<file path="src/rtl/apb_reg_pkg.sv">
// Shared definitions for the APB register bank: FSM state encoding,
// address-to-word-index mapping.
package apb_reg_pkg;

  typedef enum logic [1:0] {
    IDLE  = 2'd0,
    SETUP = 2'd1,
    WAIT  = 2'd2,
    DONE  = 2'd3
  } apb_state_e;

  // Byte address bits below this are ignored; registers are word-indexed.
  localparam int unsigned ADDR_LSB = 2;

  // Word index of a (zero-extended) byte address.
  function automatic logic [31:0] idx_of(input logic [31:0] paddr);
    return paddr >> ADDR_LSB;
  endfunction

endpackage

</file>
<file path="src/rtl/apb_slave_fsm.sv">
// APB3 slave handshake engine: tracks IDLE/SETUP/WAIT/DONE, inserts
// WAIT_STATES extra access cycles, latches the transfer attributes at
// setup, and produces the commit strobe and a registered PREADY pulse.
module apb_slave_fsm
  import apb_reg_pkg::*;
#(
  parameter int unsigned AW          = 20,
  parameter int unsigned DW          = 32,
  parameter int unsigned SW          = DW / 8,
  parameter int unsigned WAIT_STATES = 0
) (
  input  logic          clk,
  input  logic          rst,
  input  logic          psel,
  input  logic          penable,
  input  logic          pwrite,
  input  logic [AW-1:0] paddr,
  input  logic [DW-1:0] pwdata,
  input  logic [SW-1:0] pstrb,
  output logic          commit,
  output logic          pready,
  output logic          lat_write,
  output logic [AW-1:0] lat_addr,
  output logic [DW-1:0] lat_data,
  output logic [SW-1:0] lat_strb
);

  localparam logic [3:0] WS_INIT = 4'(WAIT_STATES);

  apb_state_e state;
  logic [3:0] cnt;

  // Commit happens on the edge that leaves WAIT with the counter exhausted
  // and the master still selecting us; an aborted access never commits.
  always_comb begin
    commit = 1'b0;
    if (state == WAIT && psel && cnt == '0) commit = 1'b1;
  end

  // Transfer sequencing, wait-state counting and attribute latching.
  always_ff @(posedge clk or posedge rst) begin
    if (rst) begin
      state     <= IDLE;
      cnt       <= '0;
      pready    <= 1'b0;
      lat_write <= 1'b0;
      lat_addr  <= '0;
      lat_data  <= '0;
      lat_strb  <= '0;
    end else begin
      case (state)
        IDLE: begin
          if (psel && !penable) begin
            state     <= SETUP;
            cnt       <= WS_INIT;
            lat_write <= pwrite;
            lat_addr  <= paddr;
            lat_data  <= pwdata;
            lat_strb  <= pstrb;
          end
        end
        SETUP: begin
          state <= psel ? WAIT : IDLE;
        end
        WAIT: begin
          if (!psel) begin
            state <= IDLE;
          end else if (cnt != '0) begin
            cnt <= cnt - 4'd1;
          end else begin
            pready <= 1'b1;
            state  <= DONE;
          end
        end
        DONE: begin
          pready <= 1'b0;
          state  <= IDLE;
        end
        default: state <= IDLE;
      endcase
    end
  end

endmodule

</file>
<file path="src/rtl/apb_reg_bank.sv">
// APB3 slave register bank: NUM_REGS read/write words plus a read-only
// status word at index NUM_REGS; accesses beyond that return PSLVERR.
// Optional byte-lane writes are enabled with the APB_REG_PSTRB_EN macro.
module apb_reg_bank
  import apb_reg_pkg::*;
#(
  parameter int unsigned AMBA_WORD       = 32,
  parameter int unsigned AMBA_ADDR_WIDTH = 20,
  parameter int unsigned NUM_REGS        = 4,
  parameter int unsigned WAIT_STATES     = 0
) (
  input  logic                          clk,
  input  logic                          rst,
  input  logic [AMBA_ADDR_WIDTH-1:0]    PADDR,
  input  logic [AMBA_WORD-1:0]          PWDATA,
  input  logic                          PSEL,
  input  logic                          PENABLE,
  input  logic                          PWRITE,
`ifdef APB_REG_PSTRB_EN
  input  logic [AMBA_WORD/8-1:0]        PSTRB,
`endif
  output logic [AMBA_WORD-1:0]          PRDATA,
  output logic                          PREADY,
  output logic                          PSLVERR,
  output logic [NUM_REGS*AMBA_WORD-1:0] regs_flat,
  output logic [NUM_REGS-1:0]           reg_wr_pulse,
  input  logic [AMBA_WORD-1:0]          status_in
);

  localparam int unsigned SB = AMBA_WORD / 8;

  logic                       commit;
  logic                       lat_write;
  logic [AMBA_ADDR_WIDTH-1:0] lat_addr;
  logic [AMBA_WORD-1:0]       lat_data;
  logic [SB-1:0]              lat_strb;
  logic [SB-1:0]              strb_in;

  logic [AMBA_WORD-1:0] regs [NUM_REGS];
  logic [31:0]          idx;
  logic                 idx_rw;
  logic                 idx_status;
  logic [AMBA_WORD-1:0] rd_word;

`ifdef APB_REG_PSTRB_EN
  assign strb_in = PSTRB;
`else
  assign strb_in = '1;
`endif

  apb_slave_fsm #(
    .AW          (AMBA_ADDR_WIDTH),
    .DW          (AMBA_WORD),
    .SW          (SB),
    .WAIT_STATES (WAIT_STATES)
  ) u_fsm (
    .clk       (clk),
    .rst       (rst),
    .psel      (PSEL),
    .penable   (PENABLE),
    .pwrite    (PWRITE),
    .paddr     (PADDR),
    .pwdata    (PWDATA),
    .pstrb     (strb_in),
    .commit    (commit),
    .pready    (PREADY),
    .lat_write (lat_write),
    .lat_addr  (lat_addr),
    .lat_data  (lat_data),
    .lat_strb  (lat_strb)
  );

  // Address decode and read-data selection for the latched access.
  always_comb begin
    idx        = idx_of(32'(lat_addr));
    idx_rw     = (idx < NUM_REGS);
    idx_status = (idx == NUM_REGS);
    rd_word    = '0;
    for (int unsigned i = 0; i < NUM_REGS; i++) begin
      if (idx == i) rd_word = regs[i];
    end
    if (idx_status) rd_word = status_in;
  end

  // Present the register array as one flat vector for the core.
  always_comb begin
    regs_flat = '0;
    for (int unsigned i = 0; i < NUM_REGS; i++) begin
      regs_flat[i*AMBA_WORD +: AMBA_WORD] = regs[i];
    end
  end

  // Register updates, write pulses, read data and error flag, all taken
  // on the commit edge so they become visible together with PREADY.
  always_ff @(posedge clk or posedge rst) begin
    if (rst) begin
      PRDATA       <= '0;
      PSLVERR      <= 1'b0;
      reg_wr_pulse <= '0;
      for (int unsigned i = 0; i < NUM_REGS; i++) regs[i] <= '0;
    end else begin
      reg_wr_pulse <= '0;
      if (commit) begin
        if (lat_write) begin
          PSLVERR <= !idx_rw;
          for (int unsigned i = 0; i < NUM_REGS; i++) begin
            if (idx_rw && idx == i) begin
              reg_wr_pulse[i] <= 1'b1;
              for (int unsigned b = 0; b < SB; b++) begin
                if (lat_strb[b]) regs[i][b*8 +: 8] <= lat_data[b*8 +: 8];
              end
            end
          end
        end else begin
          PSLVERR <= !(idx_rw || idx_status);
          PRDATA  <= rd_word;
        end
      end else if (PREADY) begin
        PSLVERR <= 1'b0;
      end
    end
  end

endmodule
</file>
<file path="config.mk">
export PLATFORM = asap7
export DESIGN_NAME = apb_reg_bank
export DESIGN_NICKNAME = d
export VERILOG_FILES = /design/src/rtl/apb_reg_pkg.sv /design/src/rtl/apb_slave_fsm.sv /design/src/rtl/apb_reg_bank.sv
export SDC_FILE = /design/constraint.sdc
export NUM_CORES = 1
export LEC_CHECK = 0
export BUFFER_PORTS_ARGS = -buffer_cell BUFx4_ASAP7_75t_R
export CAP_MARGIN = 20
export CORE_MARGIN = 1.5
export CORE_UTILIZATION = 56
export CORNER = TC
export DETAILED_ROUTE_END_ITERATION = 10
export PLACE_DENSITY = 0.78
export SYNTH_ARGS = -nofsm -noshare
export SYNTH_HDL_FRONTEND = slang
export SYNTH_SLANG_ARGS = --single-unit
export TNS_END_PERCENT = 100
</file>
<file path="constraint.sdc">
# times in ps, capacitances in fF
create_clock -name clk -period 760 [get_ports clk]
set_input_delay 76 -clock clk [delete_from_list [all_inputs] [get_ports clk]]
set_output_delay 76 -clock clk [all_outputs]
set_load 5 [all_outputs]
</file>
After elaboration in Yosys (flattened, before gate mapping)
Cells that the tools add are included.
W data, S select, Z words.
Storage, ports and cells
  memories kept: 0
  register bits: 226
  bits in writable memories: 0
  output and inout port bits: 166
  ROM bits: 0
  bits in latches: 0
  logic and storage cells: 107
Operators by class
  multiply operators: 0
  div/mod/pow operators: 0
  reductions and logical operators: 39
  bitwise operators: 1
  add/subtract/negate cells: 1
  $lt $le $gt $ge: 1
  eq/ne operators: 12
  mux-type cells: 27
  shift operators: 0
Operator list (number)
  $mux W32: 5
  $reduce_and A4 Y1: 17
  $eq A18 B2 Y1 const B: 2
  $logic_not A32 Y1: 1
  $mux W4: 5
  $eq A18 B1 Y1 const B: 1
  $eq A18 B3 Y1 const B: 1
  $lt A18 B3 Y1 const B: 1
  $mux W1: 10
  $mux W2: 4
  $pmux W2 S4: 1
  $pmux W4 S2: 1
  $logic_and A1 B1 Y1: 7
  $ne A2 B2 Y1 const B: 3
  $reduce_and A2 Y1: 3
  $reduce_bool A2 Y1: 3
  $eq A2 B2 Y1 const B: 2
  $logic_not A4 Y1: 1
  $reduce_bool A4 Y1: 1
  $sub A4 B1 Y4 const B: 1
  $logic_not A1 Y1: 3
  $ne A3 B3 Y1 const B: 1
  $reduce_and A3 Y1: 1
  $eq A2 B1 Y1 const B: 1
  other kinds (5): 5

Logic depth before layout (Yosys ltp)
Gate-level depths: netlist of run 1.
  depth after elaboration: 6
  mapped depth: 8

Modules after synthesis
From an unflattened synthesis of run 1, not the netlist that was laid out.
Unflattened totals
  cell total of the unflattened synthesis: 1186
  area total of the unflattened synthesis: 171.053 um^2
By module, submodules not included
  apb_reg_bank: times used 1, area each 128.727 um^2, cells an instance 904
  apb_slave_fsm: times used 1, area each 42.326 um^2, cells an instance 282

Worst setup path before layout of run 1
OpenSTA, ideal clock, no wires.
  path type: reg2reg
  start point: reg u_fsm.cnt[0]
  end point: reg regs (netlist bit regs_flat[47])
  period minus slack after synthesis: 300.1 ps
  stages on the path, launching flop included: 7
  data arrival time: 281.1 ps
  data required time: 741.0 ps
  buffers on the path: 2
  path slack: 459.9 ps
  cell sequence: DFFASRHQNx1 AND4x1 AND5x1 AND3x1 BUFx3 BUFx3 OA21x2
On the way
  word-level cells in the longest chain between the ends: 4
RTL lines
  from (decl): line apb_slave_fsm.sv:31  | logic [3:0] cnt;
  from (signal assigned): line apb_slave_fsm.sv:69  | cnt <= cnt - 4'd1;
  $logic_not A4 Y1: line apb_slave_fsm.sv:37  | if (state == WAIT && psel && cnt == '0) commit = 1'b1;
  $logic_and A1 B1 Y1: line apb_slave_fsm.sv:37
  $mux W1: line apb_slave_fsm.sv:37
  $reduce_and A4 Y1 (no source line)
  to (signal, indexed assignment): line apb_reg_bank.sv:110  | if (lat_strb[b]) regs[i][b*8 +: 8] <= lat_data[b*8 +: 8];
  to (decl): line apb_reg_bank.sv:39  | logic [AMBA_WORD-1:0] regs [NUM_REGS];
No other way between the ends.
A chain may end at the register's enable or synchronous reset.

Worst setup path in the final report of run 1
  start point: reg u_fsm.lat_addr[2]
  end point: reg regs (netlist bit regs_flat[51])
On the way
  word-level cells in the longest chain between the ends: 3
  elaborated cells on any way between the ends: 4
  classes of those cells: 1 x order compare; 1 x eq/ne; 2 x reduce/logical
RTL lines
  from (decl): line apb_slave_fsm.sv:23  | output logic [AW-1:0] lat_addr,
  from (signal assigned): line apb_slave_fsm.sv:57  | lat_addr <= paddr;
  $lt A18 B3 Y1 or $eq A18 B1 Y1 (tied branches): line apb_reg_bank.sv:76, apb_reg_bank.sv:107
  $logic_and A1 B1 Y1 *: line apb_reg_bank.sv:107  | if (idx_rw && idx == i) begin
  $reduce_and A4 Y1 (no source line) *
Every way passes the cells marked *; elsewhere a longest branch is shown, timed or not.

==> results of run 1 <==
==> final timing paths <==
kind | endpoint | depth (start not counted) | slack [ps]
min in group asynchronous | u_fsm.lat_data[1] | 2 | 9
max in group asynchronous | regs_flat[57] | 3 | 583
hold / removal | u_fsm.lat_data[7] | 2 | 6
setup reg to reg | regs_flat[51] | 5 | 257
setup / recovery | regs_flat[51] | 5 | 257
hold reg to reg | u_fsm.lat_strb[0] | 1 | 56
==> repair_timing <==
item | in CTS | in global routing
setup buffers | 0 | 0
hold endpoints to repair | 0 | 6
resized for setup | 0 | 0
hold buffers | 0 | 6
==> layout by cell type, fill, tap and decap left out, drive strengths merged, types with 9 or more instances in the layout <==
cell type  count
AND2          29
AND3          28
AND4           9
AO21          38
AO221         14
AO222          9
AO32          15
AOI21         10
BUF          318
DFFASRHQN    224
INV          177
NAND2        204
NOR2          17
OA21         203
OA211          9
OA22          14
OR2           16
OR3           10
TIEHI        224
==> flip-flops by register name, summed over array words and instances, names as in the netlist <==
register         flops
PRDATA              32
u_fsm.state          2
u_fsm.lat_data      32
u_fsm.lat_addr      18
u_fsm.lat_write      1
regs_flat          128
u_fsm.pready         1
u_fsm.cnt            4
reg_wr_pulse         4
u_fsm.lat_strb       1
PSLVERR              1
==> critical path, stage by stage, from the launching register on <==
cell and delay (ps):
DFFASRHQNx1 116, INVx1 56, AND2x2 40, AND3x1 88, BUFx3 88, OA21x2 48
==> metrics by stage <==
step           hold slack (ps)  cell area, um2
5_1_grt                0.01611           204.4
2_1_floorplan            53.90           175.9
6_report                 6.475           204.4
3_5_place_dp             55.36           196.5
4_1_cts                  3.225           203.9
3_3_place_gp             55.78           196.5
==> cell type report <==
cell class / instances / area, um2 / area share, %
well taps: 126 / 3.674 / 1.798
repair buffers: 270 / 27.38 / 13.40
multi-input cells: 640 / 63.44 / 31.04
clock inverters: 1 / 0.07290 / 0.03567
flip-flops and latches: 224 / 84.91 / 41.55
inverters: 176 / 7.742 / 3.788
clock buffers: 48 / 7.348 / 3.596
tie cells: 224 / 9.798 / 4.794
==> cells by family (layout without fill, tap and decap cells) <==
logic type	after synthesis	count (layout)	share of synthesized area (%)
and+or+nand+nor	325	325	17.62
DFF	224	224	51.12
buffers and inverters	274	495	10.66
other	1	224	0.02633
AOI/OAI and AO/OA	314	314	20.48
xor gates and xnor gates	1	1	0.09655
==> metal layers <==
metal | track usage [%] | share of wire (%) | vias to the layer above | routed length [um]
M7 | 0 | 0 | - | 0
M6 | 0 | 0 | 0 | 0
M5 | 3.427 | 5.2 | 0 | 209
M4 | 4.132 | 14 | 183 | 541
M3 | 23.62 | 49 | 926 | 1949
M2 | 25.68 | 32 | 6585 | 1291
M1 | - | - | 4299 | -
==> power groups by stage <==
stage	Combinational (uW)	Sequential (uW)	Clock (uW)
3_5_place_dp	238	368	0
4_1_cts	238	362	305
3_3_place_gp	235	367	0
5_1_grt	249	366	318
2_1_floorplan	224	333	0
6_report	239	363	305
==> results.cfg, run 1 <==
[cells_and_area]
fin_cells = 1709
fin_nets = 1652
layout-drive-gt1-share_pct = 38.16
areaGrowthSynthToFinish_pct = 23.03
antenna_cells = 0
fill_cells = 1570
fin_util_pct = 69.97

[synthesis]
avgSynthCellArea_um2 = 0.1458
yosys_warnings = 1
synth_top_area_share_pct = 51.12
synth.most_common_cell = DFFASRHQNx1
syn-cell-area_um2 = 166.1
postSynthCellCount = 1139
netlist_top_cells_area = DFFASRHQNx1 (51%), OA21x2 (12%), NAND2x1 (11%)
synth_cell_type_count = 29
synth-async-reset-ratio_pct = 100.0
ys_ff_latch = 224
yosys.area.top_type = DFFASRHQNx1
ys.flop_type = DFFASRHQNx1
yosysSeqAreaShare_pct = 51.12
netlist_top_cells_count = DFFASRHQNx1 (224), NAND2x1 (204), OA21x2 (203), INVx1 (176), BUFx2 (65)

[min_path]
min_path_type = in2reg
min_from = PWDATA[7]

[timing]
tightest_slew_ps = 313.0
hold_violations = 0
finalMaxSlewViolations = 0
fin_crit_ps = 503.0
finalSetupTns_ps = 0
finalCritPeriodShare_pct = 66.18
clock_skew_ps = 7.992
max_freq_ghz = 1.988
setup_viol_count_final = 0
post-route-worst-setup-slack_ps = 257.0
maxSlewHeadroom_pct = 2.201
rsz0062_at_grt = no

[clocking]
clock_latency_ps = 100
cts_buffers = 27
tritoncts = done
htree_num_levels = 1
clk_pin_slew_ps = 16
cts_buffer_depth = 3
clock-root-buffer = BUFx4
cts_sinks = 224

[critical_path]
cp_max_fo = 50
timing.rr.start = u_fsm.lat_addr[2]
critical_path_class = reg2reg
required_ps = 836
crit_start = u_fsm.lat_addr[2]
cp-start-kind = flop
cp.arrival_ps = 579
end_kind = flop

[power_and_ir_drop]
clkPwrFrac_pct = 33.6
switchingPower_uw = 303.9
irDropWorstVdd_mv = 2.350
p_total_uw = 905.8
power_leakage_uw = 0.1751
power_density_nw_per_um2 = 4432
intPower_uw = 601.7
seq_power_share_pct = 40.0
swShare_pct = 33.55
pwr-share-comb_pct = 26.3

[run_status]
status = finished, final reports clean

[global_route]
grt_pass1_wl_mm = 6.022
grt_max_degree = 106
grt_pass1_vias = 10890
grt.total_usage_pct = 11.59
gr-total-overflow = 0

[drt]
vias = 11990
drcViolationCount = 0
routed_wirelength_mm = 3.992
wl_per_cell_um = 2.336
drt-initial-drc-count = 276
ant_nets = 0
dr.pass1.iters = 4
routed_via_density = 7.018

[floorplanning]
rows = 63
start_util_pct = 56.87
die_area_um2 = 408.9
die_w_um = 20.22
ios = 255
core_area_um2 = 292.1
die_h_um = 20.22

[placed_design]
place_ws_ps = 279.7
globalplace.congestion = 0.5499
dp_hpwl_mm = 2.785
placedCellCount = 1654
portBuffers = 252

[run]
maxCapViolations = 0
Power figures use the tool's default switching activity.
==> run 2, diff against run 1 <==
==> constraint.sdc (replaced) <==
# times in ps, capacitances in fF
create_clock -name clk -period 490 [get_ports clk]
set_input_delay 49 -clock clk [delete_from_list [all_inputs] [get_ports clk]]
set_output_delay 49 -clock clk [all_outputs]
set_load 5 [all_outputs]
==> run 2 against run 1 <==
Compared with the run above:
- non-clock buffer count is 106 higher
- design area is 3.7% higher
- critical path type unchanged
- fmax is 28% higher
- routed wire length is 2.0% higher
==> results.cfg, run 2 (same netlist as run 1, synthesis figures left out) <==
[run_status]
status = finished, final reports clean

[critical_path]
timing.rr.start = u_fsm.lat_addr[2]
cp_slowest_cell = DFFASRHQNx1
end_kind = flop
required_ps = 570
rr_worst_depth = 5
cp_cell_sequence = NOR2x1, AND3x1, BUFx6f, NAND2x1, OA21x2
cpLargestDelayFamily = simple AND/OR/NAND/NOR gates
cp-start-kind = flop
cp.arrival_ps = 472
slowest_delay_ps = 107
cp_max_fo = 64
r2r_end = regs_flat[116]
critical_path_class = reg2reg
r2r_slack_ps = 98
cp.buffers_inverters = 1
crit_start = u_fsm.lat_addr[2]

[floorplanning]
die_h_um = 20.22
rows = 63
die_w_um = 20.22
core_area_um2 = 292.1
start_util_pct = 56.87
die_area_um2 = 408.9
ios = 255

[timing]
finalSetupTns_ps = 0
setup_viol_count_final = 0
hold_violations = 0
finalMaxSlewViolations = 0
fin_crit_ps = 392.0
tightest_slew_ps = 216.5
post-route-worst-setup-slack_ps = 98.00
maxSlewHeadroom_pct = 32.33
finalCritPeriodShare_pct = 80.00
rsz0062_at_grt = no
max_freq_ghz = 2.551
clock_skew_ps = 8.162

[drt]
dr.pass1.iters = 4
ant_nets = 0
drt-initial-drc-count = 270
routed_via_density = 6.973
vias = 12630
wl_per_cell_um = 2.248
routed_wirelength_mm = 4.071
drcViolationCount = 0

[cells_and_area]
antenna_cells = 0
fin_area_um2 = 212.0
areaGrowthSynthToFinish_pct = 27.61
fin_nets = 1758
largest_reg_flops = 128
layout_common_cells = BUFx4 (255), DFFASRHQNx1 (224), TIEHIx1 (224)
final_common_cell = BUFx4
fill_cells = 1493
layout-drive-gt1-share_pct = 41.90

[clocking]
clock-root-buffer = BUFx4
cts_buffer_depth = 3
clock_latency_ps = 100
tritoncts = done
htree_num_levels = 1
cts_sinks = 224
ctsResizeCount = 0
clk_pin_slew_ps = 16
cts_setup_buffers = 0
cts_buffers = 27

[power_and_ir_drop]
clkPwrFrac_pct = 31.5
irDropWorstVdd_mv = 3.242
switchingPower_uw = 471.9
intPower_uw = 912.4
power_leakage_uw = 0.1831
p_total_uw = 1384
power_density_nw_per_um2 = 6531
pwr-share-comb_pct = 27.8
swShare_pct = 34.08
seq_power_share_pct = 40.7

[global_route]
gr-total-overflow = 0
grt_pass1_wl_mm = 6.145
grt_max_degree = 122
grt_pass1_vias = 11390
grt.total_usage_pct = 11.73

[min_path]
min_path_type = in2async

[placed_design]
place_ws_ps = 111.8
postPlaceCellArea_um2 = 197.1
dp_hpwl_mm = 2.779
globalplace.congestion = 0.5544
portBuffers = 252

[run]
maxCapViolations = 0
==> run 2: tightest hold or removal path, delay by kind of cell <==
family | cells | cell delay, ps
buffers and inverters | 4 | 81
==> run 2: through the flow <==
stage | utilization, % | hold slack [ps] | instances
finish | 72.57 | 1.741 | 1811
global route | 72.57 | 0.3607 | 1811
CTS | 72.40 | 1.550 | 1809
detailed placement | 67.49 | 55.65 | 1658
global placement | 67.49 | 55.81 | 1658
floorplan | - | 53.90 | 1362
==> run 2: area by class of cell <==
class	count	area, um2	share of cell area [%]
Timing Repair Buffer	376	35.76	16.87
Clock buffer	44	6.546	3.088
Clock inverter	1	0.07290	0.03439
Inverter	176	7.771	3.666
Sequential cell	224	84.91	40.06
Tie cell	224	9.798	4.622
Multi-Input combinational cell	640	63.44	29.93
Tap cell	126	3.674	1.733
==> run 2: routing by layer <==
metal | GRT usage, % | wire [um] | up-vias | part of all wire [%]
M7 | 0 | 0 | - | 0
M3 | 25.09 | 2030 | 987 | 50
M2 | 25.43 | 1306 | 6949 | 32
M1 | - | - | 4507 | -
M5 | 2.618 | 171 | 0 | 4.2
M6 | 0 | 0 | 0 | 0
M4 | 4.056 | 563 | 186 | 14
==> run 2: power by group through the flow <==
stage	Combinational, uW	Clock [uW]	Sequential [uW]
after global routing	401	454	568
after floorplan	347	0	516
after global placement	364	0	570
after CTS	383	436	563
final	385	436	563
after detailed placement	367	0	571
==> run 2: how the worst max path moves through the flow <==
stage / end / slack, ps / cells after the start
2_1_floorplan: PRDATA[0] / 141 / 1
3_3_place_gp: regs_flat[117] / 109 / 5
3_5_place_dp: regs_flat[73] / 112 / 5
4_1_cts: regs_flat[116] / 101 / 5
5_1_grt: regs_flat[116] / 88 / 5
6_report: regs_flat[116] / 98 / 5
==> run 2: timing repair <==
action | in CTS | in global routing
endpoints found under the setup margin | 0 | 0
hold buffers | 106 | 1
hold endpoints to repair | 76 | 48
==> run 3, diff against run 2 <==
--- a/config.mk
+++ b/config.mk
@@ -8,10 +8,10 @@
 export BUFFER_PORTS_ARGS = -buffer_cell BUFx4_ASAP7_75t_R
 export CAP_MARGIN = 20
 export CORE_MARGIN = 1.5
-export CORE_UTILIZATION = 56
+export CORE_UTILIZATION = 51
 export CORNER = TC
 export DETAILED_ROUTE_END_ITERATION = 10
-export PLACE_DENSITY = 0.78
+export PLACE_DENSITY = 0.75
 export SYNTH_ARGS = -nofsm -noshare
 export SYNTH_HDL_FRONTEND = slang
 export SYNTH_SLANG_ARGS = --single-unit
==> constraint.sdc (replaced) <==
# times in ps, capacitances in fF
create_clock -name clk -period 320 [get_ports clk]
set_input_delay 32 -clock clk [delete_from_list [all_inputs] [get_ports clk]]
set_output_delay 32 -clock clk [all_outputs]
set_load 5 [all_outputs]
==> run 3 against run 2 <==
Compared with the run above:
- the flow now finishes with violations (setup timing)
- clock-buffer cell count is 2 higher
- sequential share of layout area down 1.9 points
- critical path depth rose by 2
- non-clock buffer count grew 129
- register-to-register slack got worse by 98 ps
- total power increased by 58%
- largest power group unchanged
==> results.cfg, run 3 (same netlist as run 1, synthesis figures left out) <==
[global_route]
grt.total_usage_pct = 11.82
gr-total-overflow = 0
grt_pass1_wl_mm = 6.597
grt_max_degree = 83
grt_pass1_vias = 12120

[cells_and_area]
areaGrowthSynthToFinish_pct = 34.14
fin_area_um2 = 222.8
fin_cells = 1947
antenna_cells = 0
largest_reg_flops = 128
fin_nets = 1886
fill_cells = 1639
final_common_cell = BUFx4
layout-drive-gt1-share_pct = 46.39
layout_common_cells = BUFx4 (255), DFFASRHQNx1 (224), TIEHIx1 (224)

[run_status]
status = complete, but fails checks
violations = setup timing

[critical_path]
slowest_delay_ps = 71
cpLargestDelayFamily = simple AND/OR/NAND/NOR gates
required_ps = 399
end_kind = flop
cp.arrival_ps = 399
cp_max_fo = 7
cp_cell_sequence = BUFx3, AND5x1, AND5x1, BUFx3, AO21x1, OR5x1, OA211x2
cp_slowest_cell = DFFASRHQNx1
cp.buffers_inverters = 2
cp-start-kind = flop
critical_path_class = reg2reg

[floorplanning]
die_w_um = 21.05
core_area_um2 = 320.4
die_h_um = 21.05
start_util_pct = 51.84
rows = 66
ios = 255
die_area_um2 = 443.0

[placed_design]
globalplace.congestion = 0.5622
portBuffers = 252
placedCellCount = 1702
dp_hpwl_mm = 3.061
postPlaceCellArea_um2 = 201.4

[drt]
routed_via_density = 6.789
wl_m2_mm = 1.413
wl_m4_um = 606
highest_layer = M5
ant_nets = 0
dr_wl_m3_mm = 2.160
drt-initial-drc-count = 295
wl_per_cell_um = 2.244
vias = 13220
dr.pass1.iters = 4
drcViolationCount = 0
routed_wirelength_mm = 4.370

[timing]
post-route-worst-setup-slack_ps = -0.4318
maxSlewHeadroom_pct = 34.59
rsz0062_at_grt = yes
finalCritPeriodShare_pct = 100.1
tightest_slew_ps = 209.3
finalSetupTns_ps = -0.9037
finalMaxSlewViolations = 0
fin_crit_ps = 320.4
max_freq_ghz = 3.121
fin_hold_ws_ps = 2.958
clock_skew_ps = 7.771
setup_viol_count_final = 3
hold_violations = 0

[run]
maxCapViolations = 0

[power_and_ir_drop]
power_leakage_uw = 0.1980
irDropWorstVdd_mv = 3.391
power_density_nw_per_um2 = 9826

[clocking]
clock-root-buffer = BUFx4
cts_sinks = 224
cts_buffers = 26
clk_pin_slew_ps = 16
cts_buffer_depth = 3
clock_latency_ps = 99
tritoncts = done
htree_num_levels = 1

[min_path]
min_path_type = in2async
[run 3: worst paths after layout]
path / cells past startpoint / to / startpoint / slack (ps)
max: 7 / PRDATA[23] / u_fsm.lat_addr[9] / -0.4
min in group clk: 5 / u_fsm.state[0] / PENABLE / 5
min: 5 / u_fsm.lat_data[21] / rst / 3
min reg2reg: 1 / u_fsm.lat_strb[0] / u_fsm.lat_strb[0] / 56
max reg2reg: 7 / PRDATA[23] / u_fsm.lat_addr[9] / -0.4
max in group asynchronous: 6 / reg_wr_pulse[0] / rst / 164
[run 3: layer usage]
metal | track usage [%] | up-vias
M4 | 3.889 | 181
M2 | 26.11 | 7299
M1 | - | 4765
M7 | 0 | -
M6 | 0 | 0
M5 | 2.762 | 0
M3 | 24.89 | 974
[run 3: metrics by stage]
step | setup slack [ps] | power, uW | util, %
finish | -0.4318 | 2190 | 69.54
global route | -3.857 | 2254 | 69.54
CTS | 1.306 | 2176 | 69.16
detailed placement | 8.969 | 1466 | 62.84
global placement | 11.31 | 1459 | 62.84
floorplan | 19.89 | 1321 | -
[run 3: final cells by class]
type / count / area, um2 / area share, %
inverters: 176 / 7.786 / 3.494
clock buffers: 46 / 6.692 / 3.003
multi-input cells: 640 / 63.51 / 28.50
well taps: 132 / 3.849 / 1.727
flip-flops and latches: 224 / 84.91 / 38.11
repair buffers: 505 / 46.28 / 20.77
tie cells: 224 / 9.798 / 4.397
[run 3: what timing repair did]
action	4_1_cts	5_1_grt
endpoints found under the hold margin	159	24
setup endpoints to repair	0	62
hold buffers	186	8
setup buffers	0	5
gates resized for setup	0	9
[run 3: where the power goes]
group	switching (uW)	total (uW)	leakage (uW)	internal, uW
Clock	287	672	0.00878	385
Sequential	130	851	0.0349	721
Combinational	325	666	0.154	341
[run 3: tightest hold or removal path: stages]
cell and delay [ps]:
BUFx2 15, BUFx2 17, BUFx4 24, BUFx2 23, INVx6 29
